[src/rtl/uart_rx_dec_pkg.sv]
// Shared definitions for the (7,4) Hamming serial receiver: FSM state
// encoding, frame bit values, codeword geometry and the syndrome-to-bit map.
package uart_rx_dec_pkg;

  // Codeword / data geometry. Only the (7,4) code is implemented.
  localparam int CW_W   = 7;
  localparam int DATA_W = 4;
  localparam int SYN_W  = 3;
  localparam int CNT_W  = 3;

  // Index of the last codeword bit shifted in before the stop bit.
  localparam logic [CNT_W-1:0] LAST_BIT_IDX = 3'd6;

  // Line levels framing each codeword.
  localparam logic START_BIT = 1'b0;
  localparam logic STOP_BIT  = 1'b1;

  // Receiver FSM states.
  typedef enum logic [1:0] {
    ST_IDLE = 2'd0,
    ST_DATA = 2'd1,
    ST_STOP = 2'd2
  } state_e;

  // Syndrome {s2,s1,s0} produced by a single error in each codeword bit.
  localparam logic [SYN_W-1:0] SYN_NONE = 3'b000;
  localparam logic [SYN_W-1:0] SYN_BIT6 = 3'b111;
  localparam logic [SYN_W-1:0] SYN_BIT5 = 3'b101;
  localparam logic [SYN_W-1:0] SYN_BIT4 = 3'b110;
  localparam logic [SYN_W-1:0] SYN_BIT3 = 3'b011;
  localparam logic [SYN_W-1:0] SYN_BIT2 = 3'b100;
  localparam logic [SYN_W-1:0] SYN_BIT1 = 3'b010;
  localparam logic [SYN_W-1:0] SYN_BIT0 = 3'b001;

  // One-hot mask of the codeword bit a given syndrome points at.
  function automatic logic [CW_W-1:0] syn_flip_mask(input logic [SYN_W-1:0] syn);
    logic [CW_W-1:0] mask;
    // NOTE: give every combinationally computed variable a value before any
    // branching; a path that leaves it unassigned would infer a latch.
    mask = '0;
    case (syn)
      SYN_BIT6: mask = 7'b100_0000;
      SYN_BIT5: mask = 7'b010_0000;
      SYN_BIT4: mask = 7'b001_0000;
      SYN_BIT3: mask = 7'b000_1000;
      SYN_BIT2: mask = 7'b000_0100;
      SYN_BIT1: mask = 7'b000_0010;
      SYN_BIT0: mask = 7'b000_0001;
      SYN_NONE: mask = 7'b000_0000;
      default:  mask = 7'b000_0000;
    endcase
    return mask;
  endfunction

endpackage

[src/rtl/uart_rx_dec_hamming74_dec.sv]
// Combinational (7,4) Hamming decoder. Computes the syndrome of a received
// codeword and flips the single bit it identifies. Mirrors the transmitter's
// encoder: r[6:3] are data bits, r[2:0] are the parity bits.
module hamming74_dec
  import uart_rx_dec_pkg::*;
(
  input  logic [CW_W-1:0]  r_i,
  output logic [CW_W-1:0]  corrected_o,
  output logic [SYN_W-1:0] syndrome_o
);

  logic [SYN_W-1:0] syn;

  // Parity checks, then correction of the bit the syndrome points at.
  always_comb begin
    syn[2]      = r_i[2] ^ r_i[6] ^ r_i[5] ^ r_i[4];
    syn[1]      = r_i[1] ^ r_i[6] ^ r_i[4] ^ r_i[3];
    syn[0]      = r_i[0] ^ r_i[6] ^ r_i[5] ^ r_i[3];
    corrected_o = r_i ^ syn_flip_mask(syn);
    syndrome_o  = syn;
  end

endmodule

[src/rtl/uart_rx_dec.sv]
// Serial receiver for the (7,4) Hamming transmit chain. One line bit per
// clock: start bit (0), seven codeword bits LSB first, stop bit (1). The
// codeword is deserialised, single-bit errors are corrected and the NOT
// encryption is removed. All outputs are registered.
module uart_rx_dec
  import uart_rx_dec_pkg::*;
#(
  parameter int N = CW_W,    // codeword length, only 7 is supported
  parameter int K = DATA_W   // data width, only 4 is supported
) (
  input  logic             clk,
  input  logic             rst,
  input  logic             data_in,
  input  logic             frame_sync,
  output logic [K-1:0]     data_out,
  output logic             data_valid,
  output logic             err_corrected,
  output logic [SYN_W-1:0] syndrome,
  output logic             frame_err,
  output logic             busy
);

  // FSM and frame buffer.
  state_e           state_q;
  logic [CNT_W-1:0] count_q;
  logic [N-1:0]     r_q;

  // Registered outputs.
  logic [K-1:0]     data_q;
  logic             valid_q;
  logic             err_corr_q;
  logic [SYN_W-1:0] syn_q;
  logic             frame_err_q;
  logic             busy_q;

  // Decode results, loaded into the output registers on a good stop bit.
  logic [N-1:0]     dec_corrected;
  logic [SYN_W-1:0] dec_syn_d;
  logic [K-1:0]     dec_data_d;
  logic             dec_err_d;

  // The buffer is complete by the time the FSM sits in STOP, so the decoder
  // works straight off r_q and its result is ready for the stop-bit edge.
  hamming74_dec u_dec (
    .r_i         (r_q),
    .corrected_o (dec_corrected),
    .syndrome_o  (dec_syn_d)
  );

  assign dec_data_d = ~dec_corrected[N-1:N-K];
  assign dec_err_d  = (dec_syn_d != SYN_NONE);

  // Parity bits of the corrected word carry no payload.
  logic unused_parity;
  assign unused_parity = ^dec_corrected[N-K-1:0];

  // Frame FSM: start check, bit collection, stop check and output update.
  always_ff @(posedge clk) begin
    if (rst) begin
      // NOTE: the seven-bit frame buffer is reset along with the FSM so the
      // decoder never sees an undefined codeword after reset.
      state_q     <= ST_IDLE;
      count_q     <= '0;
      r_q         <= '0;
      data_q      <= '0;
      valid_q     <= 1'b0;
      err_corr_q  <= 1'b0;
      syn_q       <= '0;
      frame_err_q <= 1'b0;
      busy_q      <= 1'b0;
    end else begin
      // NOTE: state is updated with <= only, so every register samples the
      // pre-edge values no matter how the statements below are ordered.
      valid_q     <= 1'b0;
      frame_err_q <= 1'b0;

      case (state_q)
        ST_IDLE: begin
          if (frame_sync) begin
            if (data_in == START_BIT) begin
              state_q <= ST_DATA;
              count_q <= '0;
              busy_q  <= 1'b1;
            end else begin
              frame_err_q <= 1'b1;
            end
          end
        end

        ST_DATA: begin
          r_q[count_q] <= data_in;
          if (count_q == LAST_BIT_IDX) begin
            state_q <= ST_STOP;
            count_q <= '0;
          end else begin
            count_q <= count_q + 1'b1;
          end
        end

        ST_STOP: begin
          state_q <= ST_IDLE;
          busy_q  <= 1'b0;
          if (data_in == STOP_BIT) begin
            data_q     <= dec_data_d;
            syn_q      <= dec_syn_d;
            err_corr_q <= dec_err_d;
            valid_q    <= 1'b1;
          end else begin
            frame_err_q <= 1'b1;
          end
        end

        default: begin
          state_q <= ST_IDLE;
          count_q <= '0;
          busy_q  <= 1'b0;
        end
      endcase
    end
  end

  assign data_out      = data_q;
  assign data_valid    = valid_q;
  assign err_corrected = err_corr_q;
  assign syndrome      = syn_q;
  assign frame_err     = frame_err_q;
  assign busy          = busy_q;

endmodule
[config.mk]
export PLATFORM = asap7
export DESIGN_NAME = uart_rx_dec
export DESIGN_NICKNAME = d
export VERILOG_FILES = /design/src/rtl/uart_rx_dec_pkg.sv /design/src/rtl/uart_rx_dec_hamming74_dec.sv /design/src/rtl/uart_rx_dec.sv
export SDC_FILE = /design/constraint.sdc
export NUM_CORES = 1
export LEC_CHECK = 0
export BUFFER_PORTS_ARGS = -buffer_cell BUFx2_ASAP7_75t_R
export CAP_MARGIN = 20
export CORE_MARGIN = 1
export CORE_UTILIZATION = 35
export CORNER = WC
export DETAILED_ROUTE_END_ITERATION = 10
export RECOVER_POWER = 100
export SETUP_SLACK_MARGIN = 2.0
export SLEW_MARGIN = 20
export SYNTH_ARGS = -nofsm -noshare
export SYNTH_HDL_FRONTEND = slang
export SYNTH_HIERARCHICAL = 1
export SYNTH_MINIMUM_KEEP_SIZE = 0
export SYNTH_SLANG_ARGS = --single-unit
[constraint.sdc]
# times in ps, capacitances in fF
create_clock -name clk -period 874 [get_ports clk]
set_clock_uncertainty 10 [all_clocks]
set_input_delay 131.1 -clock clk [delete_from_list [all_inputs] [get_ports clk]]
set_output_delay 131.1 -clock clk [all_outputs]
set_load 5 [all_outputs]
Word-level counts from Yosys, hierarchy flattened --
Memories as Yosys holds them, arrays and structs flattened. Index checks and enable logic that the tools add are counted.
Word-level totals: bits in registers 23, ROM bits 56, input port bits 4, output and inout port bits 11, logic and storage cells 58, memories 1
Operators by class: add/subtract/negate cells 1, magnitude comparators 2, equal/unequal tests 6, mux-type cells 18, bitwise gates (word level) 13, reduce and logical (&&, ||, !) cells 8
Memory list:
- (name not given) | depth 8, width 7, rd ports 1, clocked after memory_dff 0, write ports 0, RTL line uart_rx_dec_pkg.sv:41 | case (syn)
Operator list (number):
- two-way mux 3 bit | 3
- one-hot mux 3 bit (3 select lines) | 1
- AND reduction 3 bit | 3
- bitwise XOR 1 bit | 9
- bitwise mux 7 bit | 1
- bitwise XOR 7 bit | 1
- two-way mux 1 bit | 6
- two-way mux 2 bit | 3
- != test 2 bit, second input constant | 3
- < comparator 3 x 4 -> 1 bit, second input constant | 1
- NOT 4 bit | 1
- one-hot mux 1 bit (2 select lines) | 2
- one-hot mux 2 bit (2 select lines) | 1
- adder 3 x 1 -> 3 bit, second input constant | 1
- demux 1 bit (select 3 bit) | 1
- equality test 3 bit, second input constant | 1
- greater-or-equal comparator 3 x 1 -> 1 bit, second input constant | 1
- nonzero test 3 bit | 1
- equality test 2 x 1 -> 1 bit, second input constant | 1
- equality test 2 bit, second input constant | 1
- logical NOT 2 bit | 1
- NOT 1 bit | 2
- AND reduction 2 bit | 1
- OR reduction 2 bit | 1
- logical AND 1 bit | 1

Logic depth before layout (Yosys ltp) --
Gate-level depths: netlist of the first run. An unclocked memory read counts as a cell.
depth after elaboration 6, mapped depth 9, depth with buffers taken out 8

Cells and area by module --
The synthesis of the first run kept the hierarchy.
Modules (own cells, without submodules):
- uart_rx_dec | times used 1, cells an instance 132, area an instance 16.111 µm², seq. area each 6.707 µm²
- hamming74_dec | times used 1, cells an instance 26, area an instance 3.543 µm², seq. area each 0.000 µm²

Worst setup path after synthesis of the first run --
No wires, ideal clock.
path kind register to register, from register r_q[6], to register data_q[0], in the netlist data_out[0], setup time 8.5 ps, arrival 443.4 ps, required time 855.5 ps, path slack 412.2 ps, cell stages (with the launch flop) 10, path buffers 1, period minus slack after synthesis 461.8 ps, path through DFFHQNx1 > INVx1 > XNOR2x1 > XNOR2x2 > INVx5 > AND3x2 > XOR2x1 > NAND2x1 > OA211x2 > BUFx2
On the way: word-level cells in the longest chain between the ends 6, elaborated cells between the ends (all ways) 12, those cells by class 11 x bitwise; 1 x memory
RTL lines:
- start, declared | RTL line uart_rx_dec.sv:26 | logic [N-1:0] r_q;
- start signal, assigned by index | RTL line uart_rx_dec.sv:91 | r_q[count_q] <= data_in;
- bitwise XOR 1 bit (3 in a row) | RTL line uart_rx_dec_hamming74_dec.sv:18 | syn[0] = r_i[0] ^ r_i[6] ^ r_i[5] ^ r_i[3];
- via dec_syn_d[0] | RTL line uart_rx_dec.sv:38 | logic [SYN_W-1:0] dec_syn_d;
- memory (8 x 7 bit)
- bitwise XOR 7 bit | RTL line uart_rx_dec_hamming74_dec.sv:19 | corrected_o = r_i ^ syn_flip_mask(syn);
- via dec_corrected[3] | RTL line uart_rx_dec.sv:37 | logic [N-1:0] dec_corrected;
- NOT 4 bit | RTL line uart_rx_dec.sv:50 | assign dec_data_d = ~dec_corrected[N-1:N-K];
- end signal, assigned | RTL line uart_rx_dec.sv:104 | data_q <= dec_data_d;
- end, declared | RTL line uart_rx_dec.sv:29 | logic [K-1:0] data_q;
The timed path passes the listed nets, and every way through them passes these cells. A chain may end at the register's enable or synchronous reset.

Final worst setup path of the first run --
Ends and elaborated chain as after synthesis.

==> summary.txt, run 1 <==
Finish
  • Layout cell share with drive strength beyond 1: 0.338
  • Nets: 153
  • Filler cells: about 270
  • Cell Count, Final, Fillers Out: 200
  • Commonest non-fill, non-tap cell in the layout: INVx1
  • ANT cells: 0
  • Area grow syn2layout: 4.71%
  • Commonest cells after routing, fill and taps aside: 24 x INVx1, 23 x DFFHQNx1, 18 x BUFx2

Synth
  • Synthesis Warnings: 33
  • Avg Inst Size Synth: 0.124 µm²
  • Post-Synthesis Cells: 152
  • Syn nets: 156
  • Cell Area, Synth: 18.9 µm²

Route
  • Iteration-0 DRC count of the detailed router: 21
  • Routed M2 length: 101 µm
  • Post-route ant nets: 0
  • Via count: ~1200
  • M3 WL: between 100 and 150 µm
  • Wirelength per Cell: 1.33 µm
  • Final wirelength: 265 µm
  • DRC Markers: 0
  • First-pass DRT Iterations: 4
  • M4 WL post-DR: 30 µm
  • Drt via density: 5.81

Die
  • DIE HEIGHT: 9.34 µm
  • Total core area: just over 50 µm²
  • Die W: 9.34 µm
  • Row count: 26
  • Initial Util: 0.369
  • Num ports: 15
  • Die Area: roughly 87 µm²

Worst setup path
  • RR Startpoint: r_q[6]
  • Crit path largest cell delay: 98 ps
  • Reg2Reg Depth: 8
  • Crit path required time: 938 ps
  • Crit. End Element: flip-flop
  • Most common cell on crit path: INVx1
  • CP startpoint kind: flip-flop
  • R2R Setup Slk: approximately 410 ps
  • Worst path depth: 8
  • CP bufs+invs: 2
  • Worst path arrival time: around 530 ps
  • Crit-path cells: INVx1 -> XNOR2x1 -> XNOR2x2 -> INVx1 -> AND3x2 -> XOR2x1 -> NAND2x1 -> OA211x2
  • Crit path kind: reg2reg
  • Largest delay share family, worst path: XOR/XNOR gates
  • Critical-path top delay cell: DFFHQNx1
  • Critical path fanouts, max: 4
  • RR Endpoint: data_out[0]

Placed design
  • Number of buffers added on ports: 14
  • Dpl ws: 428 ps
  • Routability Congestion: about 0.48
  • Cells after DPL: 196
  • HPWL Detailed: 195 µm

Status
  • Status: completed

GRT
  • Largest net degree at the start of global routing: 24
  • Vias in the first global route: 1064
  • GR Layer Usage M2: 0.0840
  • GRT Max-Usage Layer: M2
  • Grt total ovfl: 0
  • GRT Resource Usage Total: 0.0398
  • M4 usage: 0.0211
  • First-pass GRT wire length: 444 µm
  • M3 Use GR: 0.0742

STA
  • Slew HR: 0.382
  • Fin crit share: 0.535
  • Slew Limit Fails: 0
  • Worst-Margin Slew: 198 ps
  • Setup_tns: 0 ps
  • Final Hold Fails: 0
  • RSZ-0062 raised after global routing: no
  • Hold Worst Slack: approximately 54 ps
  • Fin crit period: around 470 ps
  • # setup viols final: 0
  • Fmax: 2140 MHz
  • Worst setup margin: 406 ps

Clock network
  • Clock Path Buffers: 2
  • H-tree depth: 1
  • CTS Buf Count: 3
  • Root Buffer: BUFx2
  • CTS resizes: 0
  • Post-CTS setup buffers: 0
  • Clock Sink Count: 23
  • CTS Hold Bufs: 0
  • CTS tree: done
  • Clock latency on the worst-skew pair: approximately 74 ps
  • Clock slew at reported path FFs: 63 ps

Worst hold path
  • Hold path depth: 2
  • Worst Hold Path EP: r_q[1]
  • Tightest Hold Check Type: in2reg
  • HP Start: rst

Power and ir drop
  • Leakage: 253 nW
  • PwrDens: 2050 nW/µm²
  • Design Power: 0.0405 mW
  • Max IR drop VDD: 0.000415 V

Job
  • Max Cap Viol: 0
-- state kept, by name, indices dropped and copies added (netlist names) --
name and flops:
count_q 3, r_q 7, state_q 2, syndrome 3, busy 1, err_corrected 1
data_out 4, frame_err 1, data_valid 1
-- metrics by stage --
| stage | instance area [µm²] | util |
|---|---|---|
| finish | 19.8 | 0.386 |
| global route | 19.8 | 0.386 |
| CTS | 19.9 | 0.390 |
| detailed placement | 19.7 | 0.384 |
| global placement | 19.7 | 0.384 |
| floorplan | 18.9 | - |
-- worst max-delay path by stage --
stage	from	to	slack (ps)
2_1_floorplan	r_q[6]	data_out[0]	419
3_3_place_gp	r_q[6]	data_out[3]	434
3_5_place_dp	r_q[6]	data_out[2]	428
4_1_cts	r_q[6]	data_out[2]	419
5_1_grt	r_q[6]	data_out[0]	391
6_report	r_q[6]	data_out[0]	406
-- power breakdown --
part	switching, mW	internal [mW]
Sequential	0.000426	0.0249
Combinational	0.00215	0.00151
Clock	0.00754	0.00364
Total	0.0101	0.0301
-- area by class of cell --
type / instances / area (µm²) / area share
inverters: 27 / 1.30 / 0.0656
well taps: 52 / 1.52 / 0.0767
multi-input cells: 80 / 8.94 / 0.452
clock buffers: 4 / 0.292 / 0.0147
repair buffers: 14 / 1.02 / 0.0516
flip-flops and latches: 23 / 6.71 / 0.339
-- metal layers --
layer / vias to the layer above / share of wire
M7: - / 0
M6: 0 / 0
M5: 0 / 0.034
M4: 9 / 0.11
M3: 66 / 0.47
M2: 618 / 0.38
M1: 468 / -
(Power assumes the default switching activity.)
==> run 2: changes to the inputs <==
==> constraint.sdc (replaced) <==
# times in ps, capacitances in fF
create_clock -name clk -period 391 [get_ports clk]
set_clock_uncertainty 10 [all_clocks]
set_input_delay 58.65 -clock clk [delete_from_list [all_inputs] [get_ports clk]]
set_output_delay 58.65 -clock clk [all_outputs]
set_load 5 [all_outputs]
==> summary.txt, run 2 (same netlist as run 1, synthesis figures left out) <==
Status
  • Status: complete, but fails checks
  • Failing checks: setup timing

STA
  • Final Hold Fails: 0 (unchanged)
  • Worst-Margin Slew: 100 ps (-97.7 ps)
  • Slew HR: 0.688 (+0.305)
  • # setup viols final: 5 (+5)
  • Slew Limit Fails: 0 (unchanged)
  • Worst setup margin: -29.5 ps (-436 ps)
  • Fin crit share: 1.08 (+0.540)
  • RSZ-0062 raised after global routing: yes
  • Fin crit period: 420 ps (-47.0 ps)
  • Fmax: 2380 MHz (+11%)

Finish
  • ANT cells: 0 (unchanged)
  • Reg area: 6.71 µm² (unchanged)
  • Top reg by flops: r_q
  • Commonest cells after routing, fill and taps aside: 34 x BUFx2, 23 x DFFHQNx1, 20 x INVx1
  • Cell Count, Final, Fillers Out: 220 (+10%)
  • Area grow syn2layout: 17.1%
  • Largest register FFs: 7 (unchanged)
  • Filler cells: 266 (unchanged)
  • Layout cell share with drive strength beyond 1: 0.446 (+0.109)
  • Nets: 173 (+13%)
  • Multi-input combinational cell area: 9.43 µm² (+5.5%)
  • Commonest non-fill, non-tap cell in the layout: BUFx2

Die
  • DIE HEIGHT: 9.34 µm (unchanged)
  • Total core area: 51.2 µm² (unchanged)
  • Die Area: 87.3 µm² (unchanged)
  • Num ports: 15 (unchanged)
  • Row count: 26 (unchanged)
  • Initial Util: 0.369 (unchanged)
  • Die W: 9.34 µm (unchanged)

Worst setup path
  • Largest delay share family, worst path: XOR/XNOR gates
  • Crit-path cells: INVx2 -> XNOR2x1 -> XNOR2x2 -> OR3x1 -> XNOR2x1 -> NAND2x1 -> OA211x2
  • Crit path kind: reg2reg
  • Crit path largest cell delay: 99 ps (about the same)
  • CP startpoint kind: flip-flop
  • R2R Setup Slk: -29 ps (-436 ps)
  • Most common cell on crit path: XNOR2x1
  • Critical-path top delay cell: DFFHQNx1
  • Crit path required time: 434 ps (-504 ps)
  • RR Endpoint: data_out[2]
  • Reg2Reg Depth: 7 (-1)
  • RR Startpoint: r_q[6]
  • CP bufs+invs: 1 (-1)
  • Critical path fanouts, max: 4 (unchanged)
  • Worst path arrival time: 463 ps (-68 ps)
  • Crit. End Element: flip-flop

Job
  • Max Cap Viol: 0 (unchanged)

Route
  • Final wirelength: 279 µm (+5.3%)
  • Wirelength per Cell: 1.27 µm (-4.3%)
  • Iteration-0 DRC count of the detailed router: 9 (-57%)
  • Routed M2 length: 118 µm (+17%)
  • M4 WL post-DR: 17 µm (-43%)
  • DRC Markers: 0 (unchanged)
  • Drt via density: 5.35 (-7.9%)
  • Post-route ant nets: 0 (unchanged)
  • First-pass DRT Iterations: 4 (unchanged)
  • M3 WL: 137 µm (+10%)
  • Via count: 1176 (+1.3%)
  • Uppermost layer routed: M5

GRT
  • Largest net degree at the start of global routing: 16 (-33%)
  • First-pass GRT wire length: 480 µm (+8.1%)
  • Vias in the first global route: 1155 (+8.6%)
  • Grt total ovfl: 0 (unchanged)
  • GRT Resource Usage Total: 0.0422 (+0.00232)

Worst hold path
  • Hold path depth: 3 (+1)
  • Worst Hold Path EP: r_q[1]
  • Tightest Hold Check Type: in2reg
  • HP Start: rst

Clock network
  • Clock slew at reported path FFs: 65 ps (+2 ps)
  • CTS Buf Count: 3 (unchanged)
  • Clock Path Buffers: 2 (unchanged)
  • Root Buffer: BUFx2
  • CTS tree: done
  • Clock Sink Count: 23 (unchanged)
  • Clock latency on the worst-skew pair: 74 ps (about the same)
  • H-tree depth: 1 (unchanged)

Placed design
  • HPWL Detailed: 213 µm (+9.2%)
  • Dpl ws: -22.3 ps (-450 ps)
  • Cells after DPL: 214 (+9.2%)
  • Number of buffers added on ports: 14 (unchanged)
  • Routability Congestion: 0.484 (+1.2%)

Power and ir drop
  • Max IR drop VDD: 0.00107 V (+160%)
  • Leakage: 318 nW (+26%)
  • PwrDens: 4470 nW/µm² (+120%)
==> run 2: cell count changes in the layout (fill, tap and decap cells not counted) <==
| cell | change |
|---|---|
| BUFx6f | +2 |
| OR2x4 | -3 |
| AND3x4 | +3 |
| BUFx3 | +1 |
| BUFx10 | +1 |
| AND3x1 | -1 |
| AND3x2 | -2 |
| OR2x6 | +3 |
| INVx1 | -4 |
| BUFx2 | +16 |
| INVx5 | +1 |
| INVx2 | +3 |
==> run 2: per-stage QoR <==
step | utilization | setup TNS, ps | hold WS (ps) | power [mW] | instance area (µm²)
floorplan | - | -157 | 41.7 | 0.0667 | 18.9
global route | 0.432 | -151 | 1.72 | 0.102 | 22.1
CTS | 0.428 | -90.5 | 5.17 | 0.0996 | 21.9
global placement | 0.410 | -36.4 | 76.7 | 0.0688 | 21.0
finish | 0.432 | -83.4 | 7.38 | 0.0989 | 22.1
detailed placement | 0.410 | -62.5 | 76.3 | 0.0689 | 21.0
==> run 2: final cells by class <==
| cell class | count | area share |
|---|---|---|
| Multi-Input combinational cell | 80 | 0.426 |
| Clock buffer | 4 | 0.0191 |
| Timing Repair Buffer | 34 | 0.119 |
| Sequential cell | 23 | 0.303 |
| Inverter | 27 | 0.0633 |
| Tap cell | 52 | 0.0686 |
==> run 2: how the worst max path moves through the flow <==
stage | endpoint | slack [ps] | depth (start not counted) | from
after floorplan | data_out[2] | -46 | 8 | r_q[6]
after detailed placement | data_out[2] | -22 | 7 | r_q[3]
after global routing | data_out[2] | -45 | 7 | r_q[6]
final | data_out[2] | -29 | 7 | r_q[6]
after CTS | data_out[2] | -33 | 7 | r_q[6]
after global placement | data_out[2] | -15 | 7 | r_q[6]
==> run 2: repair_timing <==
action                                  4_1_cts  5_1_grt
resized for setup                             8        5
hold endpoints to repair                      2        0
setup buffers                                 1        1
hold buffers                                  1        0
pin swaps                                    11        4
endpoints found under the setup margin        6        8
==> run 2: tightest hold or removal path, delay by kind of cell <==
family / cells / cell delay [ps]
compound gates: 1 / 16
buf+inv: 2 / 48
==> run 2: report_power, final <==
group	internal (mW)	total, mW	switching, mW	leakage, nW
clock network	0.0146	0.0318	0.0171	7.07
registers	0.0557	0.0563	0.000510	58.6
logic	0.00466	0.0108	0.00591	253
total	0.0750	0.0989	0.0236	318
==> run 2: layer usage <==
metal | vias up | global-route usage
M1 | 511 | -
M2 | 623 | 0.0846
M3 | 36 | 0.0864
M4 | 6 | 0.0206
M5 | 0 | 0.0132
M6 | 0 | 0
M7 | - | 0
==> run 3: changes to the inputs <==
--- a/config.mk
+++ b/config.mk
@@ -5,15 +5,16 @@
 export SDC_FILE = /design/constraint.sdc
 export NUM_CORES = 1
 export LEC_CHECK = 0
+export ABC_AREA = 1
 export BUFFER_PORTS_ARGS = -buffer_cell BUFx2_ASAP7_75t_R
 export CAP_MARGIN = 20
 export CORE_MARGIN = 1
 export CORE_UTILIZATION = 35
 export CORNER = WC
 export DETAILED_ROUTE_END_ITERATION = 10
+export MAX_ROUTING_LAYER = M5
 export RECOVER_POWER = 100
 export SETUP_SLACK_MARGIN = 2.0
-export SLEW_MARGIN = 20
 export SYNTH_ARGS = -nofsm -noshare
 export SYNTH_HDL_FRONTEND = slang
 export SYNTH_HIERARCHICAL = 1
==> summary.txt, run 3 <==
Status
  • Status: completed

Power and ir drop
  • NetSw: 0.0251 mW (+6.4%)
  • Switching Fraction: 0.270 (+0.0316)
  • Part of the power in registers: 0.606 (+0.037)
  • Max IR drop VDD: 0.000988 V (-7.9%)
  • Comb pwr share: 0.131 (+0.022)
  • Leakage: 359 nW (+13%)
  • Design Power: 0.0929 mW (-6.0%)
  • Clock power frac: 0.263 (-0.058)
  • Power Internal: 0.0675 mW (-10%)
  • PwrDens: 3460 nW/µm² (-23%)

Clock network
  • CTS tree: done
  • CTS Buf Count: 3 (unchanged)
  • Clock Sink Count: 23 (unchanged)
  • CTS Hold Bufs: 0 (-1)
  • H-tree depth: 1 (unchanged)
  • Clock Path Buffers: 2 (unchanged)
  • Clock slew at reported path FFs: 62 ps (-4 ps)
  • Clock latency on the worst-skew pair: 72 ps (about the same)
  • Root Buffer: BUFx2

Route
  • Wirelength per Cell: 1.22 µm (-3.4%)
  • First-pass DRT Iterations: 2 (-2)
  • Drt via density: 5.13 (-4.1%)
  • Via count: 1369 (+16%)
  • Final wirelength: 327 µm (+17%)
  • Post-route ant nets: 0 (unchanged)
  • Iteration-0 DRC count of the detailed router: 19 (+10)
  • DRC Markers: 0 (unchanged)

Placed design
  • Cells after DPL: 254 (+19%)
  • Dpl cell area: 25.6 µm² (+22%)
  • Routability Congestion: 0.545 (+13%)
  • Number of buffers added on ports: 14 (unchanged)
  • HPWL Detailed: 268 µm (+26%)

Worst setup path
  • Worst path arrival time: 421 ps (-43 ps)
  • Largest delay share family, worst path: XOR/XNOR gates
  • Crit path largest cell delay: 97 ps (-2 ps)
  • Crit. End Element: flip-flop
  • Critical path fanouts, max: 6 (+2)
  • Worst path depth: 8 (+1)
  • CP bufs+invs: 2 (+1)
  • RR Endpoint: data_out[3]
  • Crit path kind: reg2reg
  • Crit path required time: 431 ps (-3 ps)
  • CP startpoint kind: flip-flop
  • Critical-path top delay cell: DFFHQNx1
  • Crit-path cells: INVx3 -> XOR2x1 -> XNOR2x2 -> NOR2x2 -> BUFx3 -> NAND3x1 -> NAND2x1 -> AOI21x1
  • Reg2Reg Depth: 8 (+1)
  • RR Startpoint: r_q[6]
  • R2R Setup Slk: 10 ps (+39 ps)

Worst hold path
  • HP Start: frame_sync
  • Tightest Hold Check Type: in2reg
  • Worst Hold Path EP: frame_err
  • Hold path depth: 3 (unchanged)

Finish
  • ANT cells: 0 (unchanged)
  • Area grow syn2layout: 15.6%
  • Filler cells: 332 (+25%)
  • Top reg by flops: r_q
  • Multi-input combinational cell area: 13.4 µm² (+42%)
  • Reg area: 6.71 µm² (unchanged)
  • Largest register FFs: 7 (unchanged)
  • Commonest cells after routing, fill and taps aside: 37 x BUFx2, 27 x INVx1, 23 x DFFHQNx1
  • Layout cell share with drive strength beyond 1: 0.359 (-0.0876)
  • Nets: 214 (+24%)
  • Cell Count, Final, Fillers Out: 267 (+21%)
  • Final instance area: 26.8 µm² (+21%)
  • Commonest non-fill, non-tap cell in the layout: BUFx2

GRT
  • GRT Resource Usage Total: 0.0557 (+0.0135)
  • Vias in the first global route: 1355 (+17%)
  • First-pass GRT wire length: 571 µm (+19%)
  • Largest net degree at the start of global routing: 18 (+2)
  • Grt total ovfl: 0 (unchanged)

STA
  • Fmax: 2620 MHz (+10%)
  • Fin crit period: 381 ps (-39.1 ps)
  • Setup_tns: 0 ps (+83.4 ps)
  • Slew Limit Fails: 0 (unchanged)
  • # setup viols final: 0 (-5)
  • Slew HR: 0.530 (-0.158)
  • Fin crit share: 0.975 (-0.100)
  • Worst-Margin Slew: 150 ps (+50.5 ps)
  • Final Hold Fails: 0 (unchanged)
  • RSZ-0062 raised after global routing: yes

Die
  • Num ports: 15 (unchanged)
  • Total core area: 63.4 µm² (+24%)
  • Die W: 10.1 µm (+8.5%)
  • DIE HEIGHT: 10.1 µm (+8.5%)
  • Row count: 29 (+12%)
  • Initial Util: 0.366 (-0.00319)
  • Die Area: 103 µm² (+18%)

Synth
  • Syn nets: 181 (+16%)
  • Synthesis Warnings: 33 (unchanged)
  • Avg Inst Size Synth: 0.131 µm² (+5.5%)
  • Cell Area, Synth: 23.2 µm² (+23%)
  • Post-Synthesis Cells: 177 (+16%)

Job
  • Max Cap Viol: 0 (unchanged)
run 3: layout make-up:
cell class              instances  area share
multi-input cells             107       0.498
clock buffers                   4      0.0109
repair buffers                 36       0.102
flip-flops and latches         23       0.250
inverters                      39      0.0761
well taps                      58      0.0630
run 3: worst max path at each step:
| stage | slack (ps) | start | to |
|---|---|---|---|
| 2_1_floorplan | 5 | r_q[6] | data_out[0] |
| 3_3_place_gp | 7 | r_q[6] | data_out[0] |
| 3_5_place_dp | 3 | r_q[6] | data_out[0] |
| 4_1_cts | 3 | r_q[6] | data_out[0] |
| 5_1_grt | -1 | r_q[6] | data_out[0] |
| 6_report | 10 | r_q[6] | data_out[3] |
run 3: tightest hold or removal path: cells and delay by family:
family / cells / cell delay (ps)
AO/OA/AOI/OAI: 1 / 29
AND/OR/NAND/NOR: 1 / 21
buffers and inverters: 1 / 26
run 3: stage by stage:
stage / hold slack (ps) / setup slack (ps) / utilization
after floorplan: 71.1 / 5.13 / -
after global placement: 87.8 / 6.55 / 0.403
after detailed placement: 88.2 / 2.54 / 0.403
after CTS: 18.3 / 3.48 / 0.415
after global routing: 20.0 / -1.38 / 0.423
final: 23.5 / 9.66 / 0.423
run 3: timing repair:
action | in CTS | in global routing
endpoints found under the setup margin | 2 | 4
resized for setup | 2 | 6
gates cloned | 0 | 0
pin swaps | 2 | 11
setup buffers | 5 | 4
run 3: power groups by stage:
stage | Combinational [mW] | Clock [mW] | Sequential (mW)
2_1_floorplan | 0.0114 | 0 | 0.0583
3_3_place_gp | 0.0122 | 0 | 0.0588
3_5_place_dp | 0.0123 | 0 | 0.0588
4_1_cts | 0.0123 | 0.0254 | 0.0564
5_1_grt | 0.0128 | 0.0263 | 0.0565
6_report | 0.0122 | 0.0244 | 0.0564
run 3: metal layers:
metal  global-route usage  vias to the layer above  wire length, µm
M1                      -                      612                -
M2                  0.102                      719              144
M3                 0.0833                       31              159
M4                 0.0162                        7               17
M5                0.00549                        0                5
M6                      -                        0                0
M7                      -                        -                0
